$ cat config.mk
export PLATFORM = asap7
export DESIGN_NAME = reset_sequencer
export DESIGN_NICKNAME = d
export VERILOG_FILES = /design/src/rtl/reset_sequencer.sv
export SDC_FILE = /design/constraint.sdc
export NUM_CORES = 1
export LEC_CHECK = 0
export BUFFER_PORTS_ARGS = -buffer_cell BUFx2_ASAP7_75t_R
export CAP_MARGIN = 20
export CELL_PAD_IN_SITES_DETAIL_PLACEMENT = 0
export CELL_PAD_IN_SITES_GLOBAL_PLACEMENT = 1
export CORE_ASPECT_RATIO = 0.6
export CORE_MARGIN = 3
export CORE_UTILIZATION = 49
export CORNER = TC
export DETAILED_ROUTE_END_ITERATION = 6
export HOLD_SLACK_MARGIN = 5.0
export PLACE_DENSITY = 0.89
export SLEW_MARGIN = 40
export SYNTH_ARGS = -nofsm -noshare
export SYNTH_HDL_FRONTEND = slang
export SYNTH_SLANG_ARGS = --single-unit
export TNS_END_PERCENT = 10
$ cat constraint.sdc
# times in ps, capacitances in fF
create_clock -name clk -period 300 [get_ports clk]
set_input_delay 15 -clock clk [delete_from_list [all_inputs] [get_ports clk]]
set_output_delay 15 -clock clk [all_outputs]
set_load 2 [all_outputs]
$ cat src/rtl/reset_sequencer.sv
// reset_sequencer
//   Staged reset controller. Holds NUM_STAGES downstream reset domains in reset
//   until the clock source has reported lock for LOCK_FILTER consecutive cycles.
//   It then releases the domains in order, bit 0 first, STAGE_DELAY cycles apart.
//   Lock loss re-sequences from the lock filter. A soft request holds all stages
//   for SOFT_HOLD cycles and then re-releases them without re-filtering lock.
//
// Ports
//   clk         in   system clock
//   rst         in   synchronous, active-high master reset
//   pll_locked  in   clock-source lock, synchronous to clk
//   soft_req    in   soft reset request, sampled every cycle
//   stage_rst   out  active-high reset per domain, bit 0 released first
//   ready       out  all stages released (RUN)
//   done_pulse  out  one-cycle pulse on each entry to RUN
module reset_sequencer #(
  parameter int unsigned NUM_STAGES  = 3,
  parameter int unsigned LOCK_FILTER = 1024,
  parameter int unsigned STAGE_DELAY = 1000,
  parameter int unsigned SOFT_HOLD   = 64
) (
  input  logic                  clk,
  input  logic                  rst,
  input  logic                  pll_locked,
  input  logic                  soft_req,
  output logic [NUM_STAGES-1:0] stage_rst,
  output logic                  ready,
  output logic                  done_pulse
);

  localparam int unsigned LockW  = $clog2(LOCK_FILTER + 1);
  localparam int unsigned DelayW = $clog2(STAGE_DELAY + 1);
  localparam int unsigned HoldW  = $clog2(SOFT_HOLD + 1);
  localparam int unsigned IdxW   = (NUM_STAGES > 1) ? $clog2(NUM_STAGES) : 1;

  localparam logic [1:0] StWaitLock = 2'd0;
  localparam logic [1:0] StRelease  = 2'd1;
  localparam logic [1:0] StRun      = 2'd2;
  localparam logic [1:0] StSoft     = 2'd3;

  localparam logic [LockW-1:0]  LockLast  = LockW'(LOCK_FILTER - 1);
  localparam logic [DelayW-1:0] DelayLast = DelayW'(STAGE_DELAY - 1);
  localparam logic [HoldW-1:0]  HoldLast  = HoldW'(SOFT_HOLD - 1);
  localparam logic [IdxW-1:0]   IdxLast   = IdxW'(NUM_STAGES - 1);

  logic [1:0]            state_q, state_d;
  logic [LockW-1:0]      lock_cnt_q, lock_cnt_d;
  logic [DelayW-1:0]     delay_cnt_q, delay_cnt_d;
  logic [HoldW-1:0]      hold_cnt_q, hold_cnt_d;
  logic [IdxW-1:0]       idx_q, idx_d;
  logic [NUM_STAGES-1:0] stage_rst_q, stage_rst_d;
  logic                  ready_q, ready_d;
  logic                  done_q, done_d;

  always_comb begin
    state_d     = state_q;
    lock_cnt_d  = lock_cnt_q;
    delay_cnt_d = delay_cnt_q;
    hold_cnt_d  = hold_cnt_q;
    idx_d       = idx_q;
    stage_rst_d = stage_rst_q;
    ready_d     = ready_q;
    done_d      = 1'b0;

    if (state_q == StWaitLock) begin
      // soft_req is deliberately ignored until lock has been filtered
      if (!pll_locked) begin
        lock_cnt_d = '0;
      end else if (lock_cnt_q == LockLast) begin
        state_d     = StRelease;
        lock_cnt_d  = '0;
        delay_cnt_d = '0;
        idx_d       = '0;
      end else begin
        lock_cnt_d = lock_cnt_q + 1'b1;
      end
    end else if (!pll_locked) begin
      // Lock loss outranks a coincident soft request
      state_d     = StWaitLock;
      stage_rst_d = '1;
      ready_d     = 1'b0;
      lock_cnt_d  = '0;
      delay_cnt_d = '0;
      hold_cnt_d  = '0;
      idx_d       = '0;
    end else if (soft_req && (state_q != StSoft)) begin
      state_d     = StSoft;
      stage_rst_d = '1;
      ready_d     = 1'b0;
      delay_cnt_d = '0;
      hold_cnt_d  = '0;
      idx_d       = '0;
    end else if (state_q == StRelease) begin
      if (delay_cnt_q == DelayLast) begin
        delay_cnt_d        = '0;
        stage_rst_d[idx_q] = 1'b0;
        if (idx_q == IdxLast) begin
          state_d = StRun;
          ready_d = 1'b1;
          done_d  = 1'b1;
        end else begin
          idx_d = idx_q + 1'b1;
        end
      end else begin
        delay_cnt_d = delay_cnt_q + 1'b1;
      end
    end else if (state_q == StSoft) begin
      // Hold length is fixed; further soft requests do not extend it
      if (hold_cnt_q == HoldLast) begin
        state_d     = StRelease;
        hold_cnt_d  = '0;
        delay_cnt_d = '0;
        idx_d       = '0;
      end else begin
        hold_cnt_d = hold_cnt_q + 1'b1;
      end
    end
  end

  always_ff @(posedge clk) begin
    if (rst) begin
      state_q     <= StWaitLock;
      lock_cnt_q  <= '0;
      delay_cnt_q <= '0;
      hold_cnt_q  <= '0;
      idx_q       <= '0;
      stage_rst_q <= '1;
      ready_q     <= 1'b0;
      done_q      <= 1'b0;
    end else begin
      state_q     <= state_d;
      lock_cnt_q  <= lock_cnt_d;
      delay_cnt_q <= delay_cnt_d;
      hold_cnt_q  <= hold_cnt_d;
      idx_q       <= idx_d;
      stage_rst_q <= stage_rst_d;
      ready_q     <= ready_d;
      done_q      <= done_d;
    end
  end

  assign stage_rst  = stage_rst_q;
  assign ready      = ready_q;
  assign done_pulse = done_q;

endmodule
==> out/metrics.csv, run 1 <==
stage,metric,value,unit
finish,final core occ,57.3,%
clocking,CTS buffer count,5,
logic_synthesis,main combinational cell family by area after synthesis,simple AND/OR/NAND/NOR gates,
clocking,postcts setup bufs,0,
floorplan,Ports,9,
place,RD Place Congestion,0.539,
clocking,hold_buf cts,0,
clocking,Clock Latency Late Sink,54,ps
global_route,vias in the first global route,1917,
logic_synthesis,simple-gate share of the synthesized area,28.2,%
clocking,CTS resizes,0,
clocking,clk slew on worst S/H paths,34,ps
floorplan,Core Footprint,57.3,um2
timing,Clock Skew,6.09,ps
floorplan,starting density of the core,52.9,%
setup_path,worst r2r src,lock_cnt_q[4],
logic_synthesis,Synth Cell Area,30.3,um2
timing,Final setup viols,0,
run_status,run status,"complete, no violations",
drt,number of remaining DRC errors,0,
place,post-DP HPWL,405,um
setup_path,Worst Path Max Fanout,9,
setup_path,R2R cell count,5,
finish,multi-input logic area,17.2,um2
logic_synthesis,Syn Inst Count,237,
logic_synthesis,register bit total from synthesis,37,
logic_synthesis,most common cell in the netlist,DFFHQNx1,
logic_synthesis,synthesized-area fraction occupied by adder cells,0,%
timing,Fmax,3410,MHz
run,max-cap violations,0,
setup_path,RR Endpoint,delay_cnt_q[2],
finish,synthesis-to-layout area growth,8.48,%
timing,period utilization,97.6,%
setup_path,WS Path Type,reg -> reg,
drt,antenna-violating nets left,0,
place,PortBufs,8,
logic_synthesis,Synth Net Count,241,
logic_synthesis,post-synthesis xor/xnor area fraction,1.59,%
setup_path,Setup crit start,lock_cnt_q[4],
clocking,clock sink count,37,
setup_path,CP endpoint kind,register,
setup_path,Worst Setup Start Kind,register,
floorplan,Die Wd,16.1,um
floorplan,Die H,12.1,um
finish,Antenna Cells,0,
logic_synthesis,Unique masters post-synth,33,
setup_path,Worst EP required,350,ps
worst_hold_path,WHS Path Cells,3,
finish,nets@finish,259,
timing,unrepaired setup endpoints after global routing,no,
pwr,Worst VDD drop,3.13,mV
logic_synthesis,Yosys warnings,1,
timing,Max-slew headroom,59.1,%
worst_hold_path,WHS Endpoint,state_q[0],
finish,Storage cell area,10.8,um2
logic_synthesis,list of most frequent post-synthesis cells,"DFFHQNx1 (37), INVx1 (32), AND3x1 (16)",
clocking,H-Tree Depth,2,
logic_synthesis,"Seq/Total Area, Yosys",35.6,%
finish,Fill cells,308,
logic_synthesis,asr flop ratio synth,0,%
drt,total wire length,539,um
timing,Fin. Hold Viols,0,
floorplan,row count,21,
logic_synthesis,"Top FF cell, synth",DFFHQNx1,
floorplan,die area,195,um2
global_route,largest net degree at the start of global routing,22,
timing,worst-margin pin slew,131,ps
clocking,CTS tree,built,
logic_synthesis,Compound-Gate Fraction of Synth Area,26.9,%
logic_synthesis,"Avg Cell Area, Syn",0.128,um2
timing,sum of negative setup slack,0,ps
drt,vias,2173,
drt,DR WL/cell,1.81,um
timing,Slew Limit Fails,0,
pwr,PD cells,7090,mW/mm2
clocking,clock root buffer,BUFx2,
global_route,first-pass GRT wire length,892,um
worst_hold_path,worst hold start,rst,
global_route,GRT Total Usage,3.42,%
drt,TritonRoute pass-1 iters,2,
setup_path,"Arr. time, crit path",343,ps
global_route,GR Overflow Total,0,
drt,drt first-iter violations,35,
logic_synthesis,synth top area cells,"DFFHQNx1 (36%), OA21x2 (4.7%), AND3x1 (4.6%)",
worst_hold_path,min-delay worst type,in -> reg,
clocking,Max Buffers Root-to-Sink,2,
timing,min Tclk post-route,293,ps
pwr,leakage,31.5,nW
drt,Vias/cell,7.29,
logic_synthesis,Synth area leader,DFFHQNx1,
finish,share of cells above drive strength 1,33.6,%
setup_path,r2r setup slk,7,ps
logic_synthesis,top-area cell type share of the netlist area,35.6,%
## worst max-delay path by stage
stage,endpoint,slack (ps),cells after the start
2_1_floorplan,state_q[1],23,6
3_3_place_gp,delay_cnt_q[2],22,5
3_5_place_dp,delay_cnt_q[2],16,5
4_1_cts,delay_cnt_q[2],9,5
5_1_grt,delay_cnt_q[4],4,6
6_report,delay_cnt_q[2],7,5
## report_power, final
part	internal (mW)	switching, mW
logic	0.00390	0.00752
registers	0.145	0.000390
clock network	0.0276	0.0485
total	0.176	0.0564
## through the flow
stage / power (mW) / hold slack, ps / instances / instance area, um2 / worst slack, ps
2_1_floorplan: 0.161 / 40.3 / 237 / 30.3 / 22.7
3_3_place_gp: 0.163 / 52.1 / 290 / 32.2 / 22.5
5_1_grt: 0.240 / 9.18 / 298 / 32.8 / 4.11
6_report: 0.233 / 10.2 / 298 / 32.8 / 7.17
4_1_cts: 0.234 / 7.36 / 298 / 32.8 / 9.49
3_5_place_dp: 0.163 / 52.6 / 290 / 32.2 / 16.1
## logic make-up after synthesis
family | Yosys count
compound gates | 65
buf+inv | 41
xor+xnor | 3
simple gates | 91
flops | 37
## cell type report
type,instances,share of cell area (%)
Timing Repair Buffer,20,4.97
Tap cell,42,3.73
Sequential cell,37,32.9
Multi-Input combinational cell,159,52.3
Inverter,32,4.26
Clock buffer,7,1.69
Clock inverter,1,0.222
## placed cells by master (no fill, tap or decap), types with 5 or more instances in the layout
master,count
OR4x1,12
AND2x2,14
OA211x2,5
OR3x1,10
INVx1,32
AO21x1,9
OAI21x1,11
AND3x1,16
AOI211x1,7
BUFx3,12
DFFHQNx1,37
OA21x2,14
BUFx2,14
NOR2x1,10
OR2x2,13
## flip-flops by register name (all words and copies together), names as in the netlist
signal       cells
lock_cnt_q      11
delay_cnt_q     10
hold_cnt_q       7
stage_rst        3
idx_q            2
state_q          2
done_pulse       1
ready            1
## routing by layer
layer / track usage (%) / vias up / wire length [um]
M7: 0 / - / 0
M6: 0 / 0 / 0
M5: 1.26 / 0 / 13
M4: 1.19 / 11 / 50
M3: 5.10 / 116 / 212
M2: 9.25 / 1163 / 263
M1: - / 883 / -
## critical path, stage by stage, from the launching register on
cell and delay [ps]:
DFFHQNx1 63, OR5x1 60, OR3x1 44, OA211x2 51, OR2x4 40, AO221x1 30
(Power assumes the default switching activity.)
==> run 2, diff against run 1 <==
Settings changed: CORE_ASPECT_RATIO 0.6 to unset.
==> run 2 against run 1 <==
  * Routed wire length shrank 5.0%
  * Sequential cell count is the same
  * Worst setup slack gained 5.2 ps
  * Die area shrank 1.6%
  * Via count shrank 3.0%
  * Critical path depth is the same
  * Clock power grew 26%
  * Total power grew 8.7%
  * Maximum frequency grew 1.8%
  * Core utilization shrank 0.67 points
  * Critical path type unchanged
  * Largest cell class unchanged
==> out/metrics.csv, run 2 (same netlist as run 1, synthesis figures left out) <==
stage,metric,value,unit,change
timing,worst-margin pin slew,92.8,ps,was 131 ps
finish,nets@finish,260,,was 259
global_route,vias in the first global route,1972,,was 1917
drt,drt first-iter violations,79,,was 35
floorplan,Ports,9,,unchanged
timing,sum of negative setup slack,0,ps,unchanged
drt,antenna-violating nets left,0,,unchanged
floorplan,starting density of the core,51.1,%,was 52.9%
setup_path,RR Endpoint,delay_cnt_q[2],,unchanged
setup_path,r2r setup slk,12,ps,was 7 ps
timing,min Tclk post-route,288,ps,was 293 ps
clocking,clock root buffer,BUFx2,,unchanged
drt,number of remaining DRC errors,0,,unchanged
clocking,Max Buffers Root-to-Sink,2,,unchanged
timing,Final setup viols,0,,unchanged
timing,period utilization,95.9,%,was 97.6%
finish,synthesis-to-layout area growth,10.8,%,was 8.48%
timing,PnR worst setup slack,12.4,ps,was 7.17 ps
floorplan,row count,28,,was 21
pwr,leakage,32.0,nW,was 31.5 nW
pwr,Worst VDD drop,1.44,mV,was 3.13 mV
global_route,first-pass GRT wire length,885,um,was 892 um
clocking,CTS resizes,0,,unchanged
setup_path,Worst Setup Start Kind,register,,unchanged
setup_path,R2R cell count,5,,unchanged
finish,Antenna Cells,0,,unchanged
finish,"most common cell after layout, fill and taps aside",DFFHQNx1,,unchanged
setup_path,"Arr. time, crit path",339,ps,was 343 ps
setup_path,WS Path Type,reg -> reg,,unchanged
pwr,total power,253,uW,was 233 uW
run,max-cap violations,0,,unchanged
drt,DR WL/cell,1.64,um,was 1.81 um
finish,Top Registers,"lock_cnt_q (11), delay_cnt_q (10), hold_cnt_q (7)",,unchanged
place,RD Place Congestion,0.534,,was 0.539
finish,Post-Layout Inst Area,33.5,um2,was 32.8 um2
setup_path,Worst Path Max Fanout,11,,was 9
timing,Fmax,3480,MHz,was 3410 MHz
finish,max reg flops,11,,unchanged
setup_path,Critical Path End,delay_cnt_q[2],,unchanged
timing,Slew Limit Fails,0,,unchanged
setup_path,Setup crit start,lock_cnt_q[4],,unchanged
timing,Max-slew headroom,71.0,%,was 59.1%
drt,TritonRoute pass-1 iters,4,,was 2
clocking,hold_buf cts,0,,unchanged
setup_path,crit-path max cell delay,64,ps,was 63 ps
drt,total wire length,512,um,was 539 um
clocking,Clock Latency Late Sink,54,ps,about the same
clocking,clk slew on worst S/H paths,37,ps,was 34 ps
clocking,CTS tree,built,,unchanged
clocking,H-Tree Depth,2,,unchanged
timing,Fin. Hold Viols,0,,unchanged
worst_hold_path,min-delay worst type,in -> reg,,unchanged
pwr,PD cells,7550,mW/mm2,was 7090 mW/mm2
setup_path,CP endpoint kind,register,,unchanged
global_route,GRT Total Usage,3.31,%,was 3.42%
global_route,largest net degree at the start of global routing,22,,unchanged
clocking,postcts setup bufs,0,,unchanged
drt,Vias/cell,6.73,,was 7.29
finish,most frequent cells in the layout,"DFFHQNx1 (37), INVx1 (32), AND3x1 (16)",,unchanged
place,pre-CTS WS,21.0,ps,was 16.1 ps
finish,largest reg by FF count,lock_cnt_q,,unchanged
timing,unrepaired setup endpoints after global routing,no,,unchanged
run_status,run status,"complete, no violations",,unchanged
floorplan,die area,192,um2,was 195 um2
floorplan,Core Footprint,59.2,um2,was 57.3 um2
place,post-DP HPWL,377,um,was 405 um
setup_path,cells along the critical path,"OR5x1, OR3x1, OA211x2, OR2x4, AO221x1",,unchanged
timing,Clock Skew,6.20,ps,was 6.09 ps
setup_path,Worst EP required,351,ps,was 350 ps
floorplan,Die H,13.9,um,was 12.1 um
setup_path,worst-path cell with the longest stage delay,DFFHQNx1,,unchanged
clocking,clock sink count,37,,unchanged
setup_path,worst r2r src,lock_cnt_q[4],,unchanged
clocking,CTS buffer count,5,,unchanged
place,PortBufs,8,,unchanged
floorplan,Die Wd,13.9,um,was 16.1 um
place,placed cell area,32.7,um2,was 32.2 um2
global_route,GR Overflow Total,0,,unchanged
drt,vias,2108,,was 2173
finish,share of cells above drive strength 1,33.9,%,was 33.6%
==> run 2: worst min-delay path by stage <==
stage                  from            to  slack, ps  depth (start not counted)
2_1_floorplan           rst    state_q[0]         40                          2
3_3_place_gp   stage_rst[2]  stage_rst[2]         52                          1
3_5_place_dp   stage_rst[1]  stage_rst[1]         53                          1
4_1_cts                 rst    state_q[0]          8                          3
5_1_grt                 rst    state_q[0]          9                          3
6_report                rst    state_q[0]          8                          3
==> run 2: power breakdown <==
group	switching, mW	internal, mW	leakage, nW	total (mW)
logic	0.00745	0.00413	22.9	0.0116
clock network	0.0482	0.0480	1.02	0.0962
registers	0.000367	0.145	8.07	0.145
==> run 2: per-stage QoR <==
step | utilization (%) | hold slack [ps] | instances
final | 56.7 | 8.45 | 313
after global routing | 56.7 | 8.79 | 313
after CTS | 56.7 | 7.72 | 313
after detailed placement | 55.2 | 52.6 | 305
after global placement | 55.2 | 52.1 | 305
after floorplan | - | 40.3 | 237
==> run 2: area by class of cell <==
type | count | area (um2)
sequential | 37 | 10.8
tap | 56 | 1.63
timing repair buffer | 21 | 1.72
inverter | 32 | 1.40
clock buffer | 8 | 0.846
fill | 317 | 25.6
multi-input combinational | 159 | 17.2
==> run 2: routing by layer <==
metal	global-route usage, %	vias up	wire length, um
M1	-	885	-
M6	0	0	0
M5	1.01	0	12
M2	7.60	1139	227
M7	0	-	0
M4	1.20	9	34
M3	6.26	75	237
==> run 2: worst max-delay path: cells and delay by family, from the launching register on <==
kind / cells / cell delay (ps)
AND/OR/NAND/NOR: 3 / 136
AO/OA/AOI/OAI: 2 / 81
flip-flops: 1 / 64
==> run 3, diff against run 2 <==
Settings changed: ABC_AREA set to 1.
==> run 3 against run 2 <==
  * Routed wire length shrank 2.1%
  * Clock power fell by 23%
  * Sequential share of layout area shrank 2.2 points
  * Combinational power increased by 9%
  * Sequential cell count is the same
  * Final cell count increased by 9.6%
  * Die area is 5.5% higher
  * Clock-buffer cell count unchanged
  * Hold slack better by 0.27 ps
  * Critical path type unchanged
  * Largest power group unchanged
  * Highest routed layer unchanged
==> out/metrics.csv, run 3 <==
stage,metric,value,unit,change
run_status,run status,"complete, no violations",,unchanged
setup_path,crit-path max cell delay,74,ps,was 64 ps
finish,"most common cell after layout, fill and taps aside",INVx1,,was DFFHQNx1
timing,unrepaired setup endpoints after global routing,no,,unchanged
logic_synthesis,most common cell in the netlist,INVx1,,was DFFHQNx1
logic_synthesis,asr flop ratio synth,0,%,unchanged
logic_synthesis,"Avg Cell Area, Syn",0.124,um2,was 0.128 um2
drt,number of remaining DRC errors,0,,unchanged
floorplan,Ports,9,,unchanged
clocking,clock root buffer,BUFx2,,unchanged
clocking,clock sink count,37,,unchanged
global_route,GR Overflow Total,0,,unchanged
finish,largest reg by FF count,lock_cnt_q,,unchanged
worst_hold_path,min-delay worst type,in -> reg,,unchanged
clocking,Max Buffers Root-to-Sink,2,,unchanged
logic_synthesis,"Top FF cell, synth",DFFHQNx1,,unchanged
clocking,H-Tree Depth,2,,unchanged
clocking,CTS buffer count,5,,unchanged
pwr,leakage,30.7,nW,was 32.0 nW
logic_synthesis,"Seq/Total Area, Yosys",32.5,%,was 35.6%
setup_path,Worst EP required,339,ps,was 351 ps
clocking,Clock Latency Late Sink,53,ps,was 54 ps
logic_synthesis,Synth Net Count,272,,was 241
run,max-cap violations,0,,unchanged
timing,Max-slew headroom,74.8,%,was 71.0%
setup_path,Worst Setup Start Kind,register,,unchanged
timing,period utilization,91.5,%,was 95.9%
timing,Slew Limit Fails,0,,unchanged
setup_path,cells along the critical path,"INVx2, NOR2x1, NAND3x1, AOI21x1, BUFx3, NOR3x1, NAND3x1, AOI21x1",,"was OR5x1, OR3x1, OA211x2, OR2x4, AO221x1"
finish,Fill cells,367,,was 317
global_route,vias in the first global route,1974,,was 1972
place,PortBufs,8,,unchanged
global_route,first-pass GRT wire length,868,um,was 885 um
clocking,clk slew on worst S/H paths,34,ps,was 37 ps
floorplan,starting density of the core,51.7,%,was 51.1%
global_route,M4 GRT Util,1.19,%,was 1.20%
floorplan,Die Wd,14.2,um,was 13.9 um
global_route,GR Util M3,5.80,%,was 6.26%
drt,drt first-iter violations,25,,was 79
finish,Top Registers,"lock_cnt_q (11), delay_cnt_q (10), hold_cnt_q (7)",,unchanged
timing,PnR worst setup slack,25.6,ps,was 12.4 ps
global_route,largest net degree at the start of global routing,16,,was 22
floorplan,die area,203,um2,was 192 um2
finish,most frequent cells in the layout,"INVx1 (42), DFFHQNx1 (37), NAND2x1 (27), AOI21x1 (27), NOR2x1 (22)",,"was DFFHQNx1 (37), INVx1 (32), AND3x1 (16)"
floorplan,Die H,14.2,um,was 13.9 um
clocking,CTS tree,built,,unchanged
logic_synthesis,synth top area cells,"DFFHQNx1 (32%), AOI21x1 (9.5%), NAND2x1 (7.1%)",,"was DFFHQNx1 (36%), OA21x2 (4.7%), AND3x1 (4.6%)"
finish,share of cells above drive strength 1,21.1,%,was 33.9%
timing,Final setup viols,0,,unchanged
drt,total wire length,501,um,was 512 um
pwr,PD cells,6480,mW/mm2,was 7550 mW/mm2
logic_synthesis,Synth Cell Area,33.2,um2,was 30.3 um2
drt,vias,2042,,was 2108
place,placed cell area,35.2,um2,was 32.7 um2
logic_synthesis,Syn Inst Count,268,,was 237
timing,Fmax,3640,MHz,was 3480 MHz
timing,sum of negative setup slack,0,ps,unchanged
timing,Clock Skew,5.42,ps,was 6.20 ps
setup_path,WS Path Type,reg -> reg,,unchanged
drt,Vias/cell,5.95,,was 6.73
setup_path,CP endpoint kind,register,,unchanged
finish,nets@finish,288,,was 260
place,RD Place Congestion,0.513,,was 0.534
global_route,GR Util M2,7.76,%,was 7.60%
global_route,GRT Total Usage,3.19,%,was 3.31%
drt,TritonRoute pass-1 iters,2,,was 4
logic_synthesis,Unique masters post-synth,32,,was 33
logic_synthesis,top-area cell type share of the netlist area,32.5,%,was 35.6%
setup_path,Worst Path Max Fanout,5,,was 11
finish,max reg flops,11,,unchanged
drt,antenna-violating nets left,0,,unchanged
finish,Antenna Cells,0,,unchanged
logic_synthesis,list of most frequent post-synthesis cells,"INVx1 (42), DFFHQNx1 (37), AOI21x1 (27), NAND2x1 (27), NOR2x1 (22)",,"was DFFHQNx1 (37), INVx1 (32), AND3x1 (16)"
timing,Fin. Hold Viols,0,,unchanged
finish,Post-Layout Inst Area,36.0,um2,was 33.5 um2
global_route,grt peak-use layer,M2,,unchanged
floorplan,row count,29,,was 28
timing,WHS,8.72,ps,was 8.45 ps
logic_synthesis,Yosys warnings,1,,unchanged
logic_synthesis,register bit total from synthesis,37,,unchanged
drt,DR WL/cell,1.46,um,was 1.64 um
setup_path,worst-path cell with the longest stage delay,DFFHQNx1,,unchanged
setup_path,"Arr. time, crit path",313,ps,was 339 ps
floorplan,Core Footprint,64.3,um2,was 59.2 um2
place,post-DP HPWL,386,um,was 377 um
finish,synthesis-to-layout area growth,8.20,%,was 10.8%
place,pre-CTS WS,29.1,ps,was 21.0 ps
logic_synthesis,Synth area leader,DFFHQNx1,,unchanged
timing,min Tclk post-route,274,ps,was 288 ps
pwr,Worst VDD drop,1.75,mV,was 1.44 mV
clocking,CTS resizes,0,,unchanged
timing,worst-margin pin slew,80.6,ps,was 92.8 ps
run 3: cell types whose count changed in the layout (fill, tap and decap cells not counted), moves of 11 or more:
cell,before,now
OR2x2,13,1
NAND2x1,2,27
NOR2x1,10,22
AOI21x1,3,27
OR4x1,12,1
run 3: per-layer routing:
| layer | wire [um] | vias up |
|---|---|---|
| M7 | 0 | - |
| M6 | 0 | 0 |
| M5 | 7 | 0 |
| M4 | 27 | 10 |
| M3 | 230 | 46 |
| M2 | 235 | 1089 |
| M1 | - | 897 |
run 3: cell type report:
| cell class | count | area (um2) | share of cell area, % |
|---|---|---|---|
| Inverter | 46 | 2.08 | 5.80 |
| Sequential cell | 37 | 10.8 | 30.0 |
| Timing Repair Buffer | 17 | 1.34 | 3.73 |
| Clock buffer | 8 | 0.583 | 1.62 |
| Tap cell | 58 | 1.69 | 4.70 |
| Multi-Input combinational cell | 177 | 19.5 | 54.1 |
run 3: logic make-up (layout without fill, tap and decap cells):
logic type	Yosys count	count (layout)	synth area share, %
AND/OR/NAND/NOR	95	95	29.4
flip-flops	37	37	32.5
XOR/XNOR	9	9	4.34
buffers and inverters	54	71	8.95
AO/OA/AOI/OAI	73	73	24.8
run 3: path summary, 6_finish.rpt:
check	depth (start not counted)	end	slack, ps	startpoint
worst max-delay path	8	idx_q[1]	26	state_q[1]
worst min-delay path	4	lock_cnt_q[1]	9	rst
worst max register to register	8	idx_q[1]	26	state_q[1]
worst min register to register	1	hold_cnt_q[3]	52	hold_cnt_q[3]
run 3: critical path, delay by kind of cell (launching register included):
| kind | cells | cell delay [ps] |
|---|---|---|
| AND/OR/NAND/NOR | 4 | 94 |
| AO/OA/AOI/OAI | 2 | 40 |
| flip-flops | 1 | 74 |
| buffers and inverters | 2 | 51 |
run 3: stage by stage:
stage	std cells	util, %	power (mW)
final	343	55.9	0.233
after CTS	343	55.9	0.234
after floorplan	268	-	0.163
after detailed placement	333	54.8	0.165
after global routing	343	55.9	0.238
after global placement	333	54.8	0.165
run 3: what timing repair did:
| item | CTS | global route |
|---|---|---|
| endpoints found under the hold margin | 6 | 0 |
| setup buffers | 0 | 0 |
| hold buffers | 2 | 0 |
run 3: report_power, final:
group | internal [mW] | switching (mW) | leakage (nW) | total, mW
Clock | 0.0268 | 0.0474 | 0.546 | 0.0742
Sequential | 0.145 | 0.000774 | 8.08 | 0.146
Combinational | 0.00412 | 0.00848 | 22.1 | 0.0126
Total | 0.176 | 0.0567 | 30.7 | 0.233
